--- src/rtl/speck_decrypt_core.sv ---
// SPECK128/128 decryption core: expands the round keys one step per cycle, then
// applies one inverse round per cycle, pulsing finished when the plaintext is ready.
module speck_decrypt_core #(
    parameter int unsigned NR_ROUNDS = 32
) (
    input  logic         clk,
    input  logic         rst,
    input  logic         signal_start,
    input  logic [127:0] key,
    input  logic [127:0] ciphertext,
    output logic [127:0] plaintext,
    output logic         finished,
    output logic [3:0]   state_response
);

    localparam logic [3:0] IDLE    = 4'd0;
    localparam logic [3:0] EXPAND  = 4'd1;
    localparam logic [3:0] DECRYPT = 4'd2;
    localparam logic [3:0] DONE    = 4'd3;

    localparam logic [4:0] LAST_EXPAND = 5'(NR_ROUNDS - 2);
    localparam logic [4:0] LAST_ROUND  = 5'(NR_ROUNDS - 1);

    logic [3:0]  state;
    logic [4:0]  counter;
    logic [63:0] x;
    logic [63:0] y;
    logic [63:0] k;
    logic [63:0] l;
    logic [63:0] key_buf [0:31];

    logic [63:0] l_next;
    logic [63:0] k_next;
    logic [63:0] round_key;
    logic [63:0] xy_mix;
    logic [63:0] y_next;
    logic [63:0] diff;
    logic [63:0] x_next;
    logic        kb_we;
    logic [4:0]  kb_addr;
    logic [63:0] kb_data;

    always_comb begin
        l_next    = (k + {l[7:0], l[63:8]}) ^ {59'd0, counter};
        k_next    = {k[60:0], k[63:61]} ^ l_next;
        round_key = key_buf[counter];
        xy_mix    = y ^ x;
        y_next    = {xy_mix[2:0], xy_mix[63:3]};
        diff      = (x ^ round_key) - y_next;
        x_next    = {diff[55:0], diff[63:56]};
    end

    // Slot 0 takes k0 at the start edge; slot i+1 takes each expanded key.
    always_comb begin
        kb_we   = 1'b0;
        kb_addr = '0;
        kb_data = '0;
        if (state == IDLE && signal_start) begin
            kb_we   = 1'b1;
            kb_addr = '0;
            kb_data = key[63:0];
        end else if (state == EXPAND) begin
            kb_we   = 1'b1;
            kb_addr = counter + 5'd1;
            kb_data = k_next;
        end
    end

    always_ff @(posedge clk) begin
        if (kb_we) begin
            key_buf[kb_addr] <= kb_data;
        end
    end

    always_ff @(posedge clk or posedge rst) begin
        if (rst) begin
            state     <= IDLE;
            counter   <= '0;
            finished  <= 1'b0;
            plaintext <= '0;
            x         <= '0;
            y         <= '0;
            k         <= '0;
            l         <= '0;
        end else begin
            case (state)
                IDLE: begin
                    if (signal_start) begin
                        x       <= ciphertext[127:64];
                        y       <= ciphertext[63:0];
                        l       <= key[127:64];
                        k       <= key[63:0];
                        counter <= '0;
                        state   <= EXPAND;
                    end
                end
                EXPAND: begin
                    l <= l_next;
                    k <= k_next;
                    if (counter == LAST_EXPAND) begin
                        counter <= LAST_ROUND;
                        state   <= DECRYPT;
                    end else begin
                        counter <= counter + 5'd1;
                    end
                end
                DECRYPT: begin
                    x <= x_next;
                    y <= y_next;
                    if (counter == 5'd0) begin
                        plaintext <= {x_next, y_next};
                        finished  <= 1'b1;
                        state     <= DONE;
                    end else begin
                        counter <= counter - 5'd1;
                    end
                end
                DONE: begin
                    finished <= 1'b0;
                    state    <= IDLE;
                end
                default: begin
                    finished <= 1'b0;
                    state    <= IDLE;
                end
            endcase
        end
    end

    assign state_response = state;

endmodule

--- config.mk ---
export PLATFORM = ihp-sg13g2
export DESIGN_NAME = speck_decrypt_core
export DESIGN_NICKNAME = d
export VERILOG_FILES = /design/src/rtl/speck_decrypt_core.sv
export SDC_FILE = /design/constraint.sdc
export NUM_CORES = 2
export LEC_CHECK = 0
export BUFFER_PORTS_ARGS = -buffer_cell sg13g2_buf_2
export CORE_UTILIZATION = 66
export DETAILED_ROUTE_END_ITERATION = 8
export PLACE_DENSITY = 0.95
export SETUP_SLACK_MARGIN = 0.5
export SLEW_MARGIN = 20
export SYNTH_ARGS = -nofsm -noshare
export SYNTH_HDL_FRONTEND = slang
export SYNTH_SLANG_ARGS = --single-unit
--- constraint.sdc ---
create_clock -name clk -period 14.68 [get_ports clk]
set_input_delay 1.468 -clock clk [delete_from_list [all_inputs] [get_ports clk]]
set_output_delay 1.468 -clock clk [all_outputs]
set_load 0.03 [all_outputs]
**Word-level counts from Yosys, hierarchy flattened**

Memories as Yosys holds them, arrays and structs flattened.
Cells that the tools add are included.

- Register bits: 394
- RAM bits: 2048
- Input port bits: 259
- Output and inout port bits: 133
- Word-level logic and storage cells: 64
- Memories kept: 1

- $add $sub $neg: 4
- Equal/unequal tests: 7
- Multiplexer cells: 26
- Bitwise operators: 5
- Reduce and logical (&&, ||, !) cells: 13

Memories:

| memory | depth | width | rd ports | clocked after memory_dff | write ports | RTL line | RTL |
|---|---|---|---|---|---|---|---|
| key_buf | 32 | 64 | 1 | 0 | 1 | 30 | `logic [63:0] key_buf [0:31];` |

Operators with widths:

| cell | number |
|---|---|
| 64-bit one-hot mux with 2 select lines | 4 |
| 64-bit 2-to-1 mux | 6 |
| 64-bit XOR | 3 |
| 64-bit adder | 1 |
| 64-bit subtractor | 1 |
| 64-bit by 5-bit XOR with 64-bit output | 1 |
| 5-bit 2-to-1 mux | 5 |
| 5-bit one-hot mux with 3 select lines | 1 |
| 4-bit 2-to-1 mux | 3 |
| 4-bit one-hot mux with 3 select lines | 1 |
| 2-bit AND reduction | 4 |
| 2-bit inequality test, second input constant | 3 |
| 3-bit AND reduction | 2 |
| 5-bit by 1-bit adder with 5-bit output, second input constant | 1 |
| 5-bit == test, second input constant | 1 |
| 5-bit logical NOT | 1 |
| 1-bit 2-to-1 mux | 5 |
| 5-bit by 1-bit subtractor with 5-bit output, second input constant | 1 |
| 4-bit by 1-bit == test with 1-bit output, second input constant | 1 |
| 4-bit by 2-bit == test with 1-bit output, second input constant | 1 |
| 4-bit logical NOT | 1 |
| 2-bit nonzero test | 2 |
| 3-bit nonzero test | 1 |
| 2-bit by 1-bit inequality test with 1-bit output, second input constant | 1 |
| other kinds (4) | 4 |

**Longest topological paths before layout**

- Depth after elaboration: 5
- Gate-level depth with buffers: 30
- Mapped depth without buffers: 20

**Worst setup path after synthesis**

Ideal clock, no wire load.

- Kind: reg-to-reg
- Start: register counter[0]
- End: register plaintext[70]
- Arrival: 3.106 ns
- Setup slack: 11.446 ns
- Stages on the path, launching flop included: 27
- Period minus slack after synthesis: 3.234 ns
- Path through: dfrbpq_1 -> buf_16 -> buf_16 -> buf_16 -> buf_8 -> buf_16 -> buf_16 -> buf_8 -> buf_8 -> buf_4 -> buf_4 -> buf_2 -> mux4_1 -> mux4_1 -> mux2_1 -> xnor2_1 -> buf_2 -> or2_1 -> buf_1 -> nand2_1 -> a221oi_1 -> a21oi_1 -> o21ai_1 -> or3_1 -> nand3_1 -> xor2_1 -> o21ai_1

- Longest elaborated chain between the ends: 3

Ends and longest elaborated chain:

| element | RTL line | RTL |
|---|---|---|
| start, declared | 25 | `logic [4:0] counter;` |
| start signal, assigned | 104 | `counter <= counter + 5'd1;` |
| start signal, assigned | 115 | `counter <= counter - 5'd1;` |
| memory read 32 x 64 bit | -- |  |
| 64-bit XOR | 49 | `diff = (x ^ round_key) - y_next;` |
| 64-bit subtractor | 49 |  |
| end signal, assigned | 111 | `plaintext <= {x_next, y_next};` |
| end, declared | 11 | `output logic [127:0] plaintext,` |

Parallel ways exist; a longest one is shown, timed or not.
A chain may end at the register's enable or synchronous reset.

**Worst setup path in the final report**

- Start: register counter[0]
- End: register x[6]

- Longest elaborated chain between the ends: 4

Ends and longest elaborated chain:

| element | RTL line | RTL |
|---|---|---|
| memory read 32 x 64 bit | -- |  |
| 64-bit XOR | 49 |  |
| 64-bit subtractor | 49 |  |
| 64-bit one-hot mux with 2 select lines | 86 | `case (state)` |
| end signal, assigned | 89 | `x <= ciphertext[127:64];` |
| end signal, assigned | 108 | `x <= x_next;` |
| end, declared | 26 | `logic [63:0] x;` |

Every way passes these cells.

==> results.py <==
metrics = {
    "clock_network": {
        "cts_buffer_depth": 4,
        "htree_levels": 6,
        "cts-root-buf": "buf_16",
        "cts_buffers": 386,
        "hold_buffers": 0,
        "cts_tree": "done",
        "cts_sinks": 2440,
        "post_cts_resized": 0,
        "clkTransAtPathRegs_ns": 0.03,
        "cts_setup_buffers": 0,
        "insertion_delay_ns": 0.48,
    },
    "setup_path": {
        "crit_required_ns": 15.00,
        "cp-end-kind": "register",
        "reg2reg_to": "x[6]$_DFFE_PP0P_",
        "critPathArrivalTime_ns": 6.95,
        "worst-setup-path-type": "reg2reg",
        "r2r_cells": 27,
        "crit_fanout": 8,
        "rrSetupSlack_ns": 8.05,
        "cp-start-kind": "register",
        "rr_startpoint": "counter[0]$_DFFE_PP0P_",
    },
    "grt": {
        "grt_max_degree": 17,
        "grt_pass1_wl_um": 985000,
        "globalRouteOverflowTotal": 0,
        "grt_pass1_vias": 109000,
        "antenna_found_initial": 0,
        "track_usage": 0.232,
    },
    "power_and_ir_drop": {
        "p_leak_nw": 7410,
        "power_frac_comb": 0.161,
        "power_frac_seq": 0.497,
        "p_sw_mw": 4.29,
        "sw_frac_of_total": 0.236,
        "p_int_mw": 13.9,
        "ir_worst_vdd_v": 0.00224,
        "power_density_mw_per_mm2": 72.0,
        "clkPwrFrac": 0.342,
    },
    "detailed_routing": {
        "wl_metal4_um": 163000,
        "wire_per_inst_um": 48.7,
        "first_pass_iters": 5,
        "wl_metal3_um": 252000,
        "vias": 118000,
        "drc": 0,
        "routed.top_layer": "Metal5",
        "via_per_inst": 8.13,
        "wirelength_um": 706000,
        "drt-metal2-wl_um": 281000,
        "ant_nets": 0,
        "drtIter0Drc": 17500,
    },
    "sta": {
        "finalCritPeriodShare": 0.451,
        "min_period_ns": 6.63,
        "drv_fanout": 1,
        "skew_ns": 0.0271,
        "fin_ws_ns": 8.05,
        "rsz0062_at_grt": "no",
        "drv_slew": 0,
        "setup_violations": 0,
        "hold_viol": 0,
        "fmax_mhz": 151,
        "slew_headroom": 0.512,
        "tightest_slew_ns": 1.22,
        "tns_ns": 0,
    },
    "min_path": {
        "hp-start": "key_buf[1][14]$_DFFE_PP_",
        "hold_path_depth": 2,
        "worstHoldEndpoint": "key_buf[1][14]$_DFFE_PP_",
        "min_path_type": "reg2reg",
    },
    "placement": {
        "place_hpwl_um": 439000,
        "gp_congestion": 0.525,
        "pre_cts_slack_ns": 8.77,
        "port_buffers": 389,
    },
    "floorplan": {
        "initial_core_util": 0.662,
        "die_area_mm2": 0.374,
        "coreArea_mm2": 0.331,
        "rows": 152,
        "taps": 0,
        "die_w_um": 611,
        "io_pins": 392,
        "die_h_um": 611,
    },
    "logic_synthesis": {
        "netlist_area_mm2": 0.219,
        "synth_ff_type": "dfrbpq_1",
        "syn_avg_cell_area_um2": 18.9,
        "syn_inst": 11600,
        "ys_types": 41,
        "ys_ff_latch": 2440,
        "yosys_warnings": 1,
        "synth_seq_area_share": 0.545,
    },
    "job": {
        "max_cap_viol_count": 0,
    },
    "cells_and_area": {
        "diodes": 0,
        "nNetsFinal": 14700,
        "drive_gt1_frac": 0.0570,
        "syn_to_final_growth_pct": 15.4,
    },
    "status": {
        "violations": "max-fanout violations",
        "status": "complete, but fails checks",
    },
}
==> state kept, by name, summed over array words and instances, names as in the netlist <==
name / flops
k: 64
counter: 5
x: 64
y: 64
plaintext: 128
key_buf: 2048
l: 64
finished: 1
state_response: 2
==> cell usage after synthesis (all sizes together), types with 143 or more instances <==
master  number  share of area
xnor2      309          0.020
mux4       490          0.085
nor2       454          0.015
o21ai     2294          0.095
dfrbpq    2440           0.55
mux2       364          0.030
inv        159         0.0040
xor2       143         0.0095
buf       1346          0.060
a22oi      275          0.014
a21oi      279          0.012
nand2     2408          0.080
==> cell usage in the layout (no fill, tap or decap), types with 274 or more instances in the layout <==
master / netlist / layout
dfrbpq_1: 2440 / 2440
nand2_1: 2407 / 2407
o21ai_1: 2294 / 2294
tiehi: 1 / 2048
buf_1: 977 / 1416
mux4_1: 490 / 490
nor2_1: 443 / 443
buf_16: 25 / 401
buf_2: 171 / 389
mux2_1: 364 / 364
xnor2_1: 309 / 309
a22oi_1: 275 / 275
a21oi_1: 274 / 274
==> worst max-delay path: stages (launching register included) <==
cell and delay (ns):
dfrbpq_1 0.27, buf_1 0.31, buf_1 0.24, buf_1 0.38, buf_1 0.42, buf_1 0.40, buf_1 0.38, buf_1 0.39
mux4_1 0.33, mux4_1 0.21, mux2_1 0.33, xnor2_1 0.30, xnor2_1 0.18, nand2b_2 0.18, nor3_2 0.18, nand4_1 0.29
a221oi_1 0.20, nor3_1 0.11, o21ai_1 0.11, a221oi_1 0.12, nor2_2 0.12, a21oi_2 0.06, o21ai_1 0.25, o21ai_1 0.18
or3_1 0.19, nand3_1 0.07, xor2_1 0.18, o21ai_1 0.10
==> stage by stage <==
step	cells	instance area (um2)	hold slack, ns	power (mW)	utilization
2_1_floorplan	13600	234000	0.260	11.1	-
3_3_place_gp	14100	235000	0.270	11.6	0.709
3_5_place_dp	14100	235000	0.275	11.7	0.709
4_1_cts	14500	253000	0.283	17.9	0.764
5_1_grt	14500	253000	0.291	18.4	0.764
6_report	14500	253000	0.282	18.2	0.764
==> worst max-delay path by stage <==
stage                                       from                      to  slack, ns  depth (start not counted)
final                     counter[0]$_DFFE_PP0P_        x[6]$_DFFE_PP0P_       8.05                         27
after detailed placement  counter[0]$_DFFE_PP0P_        x[6]$_DFFE_PP0P_       8.77                         27
after CTS                 counter[0]$_DFFE_PP0P_        x[6]$_DFFE_PP0P_       8.37                         27
after global placement    counter[0]$_DFFE_PP0P_        x[7]$_DFFE_PP0P_       8.94                         27
after global routing      counter[0]$_DFFE_PP0P_        x[6]$_DFFE_PP0P_       7.93                         27
after floorplan                              rst  counter[0]$_DFFE_PP0P_       6.41                          1
==> per-layer routing <==
layer	GRT usage	vias up
Metal5	0.00559	-
Metal4	0.115	1128
Metal3	0.297	15800
Metal2	0.544	55000
Metal1	-	45900
==> power by group through the flow <==
stage          sequential, mW  combinational [mW]  clock, mW
2_1_floorplan            9.07                2.01          0
3_3_place_gp             9.10                2.50          0
3_5_place_dp             9.10                2.56          0
4_1_cts                  9.05                2.73       6.10
5_1_grt                  9.06                3.05       6.32
6_report                 9.05                2.93       6.22
==> logic make-up after synthesis <==
group / Yosys count / synth area share
flops: 2440 / 0.545
mux: 854 / 0.115
simple gates: 3377 / 0.119
other cells: 2 / 0.0000662
xor+xnor: 452 / 0.0299
compound gates: 2958 / 0.127
buf+inv: 1505 / 0.0641
==> layout make-up <==
class	count	area, um2
Clock buffer	401	18200
Fill cell	9991	78000
Inverter	159	873
Multi-Input combinational cell	7641	85600
Sequential cell	2440	120000
Tie cell	2050	14900
Timing Repair Buffer	1805	13800
No activity file was read; power rests on OpenSTA's default activity.
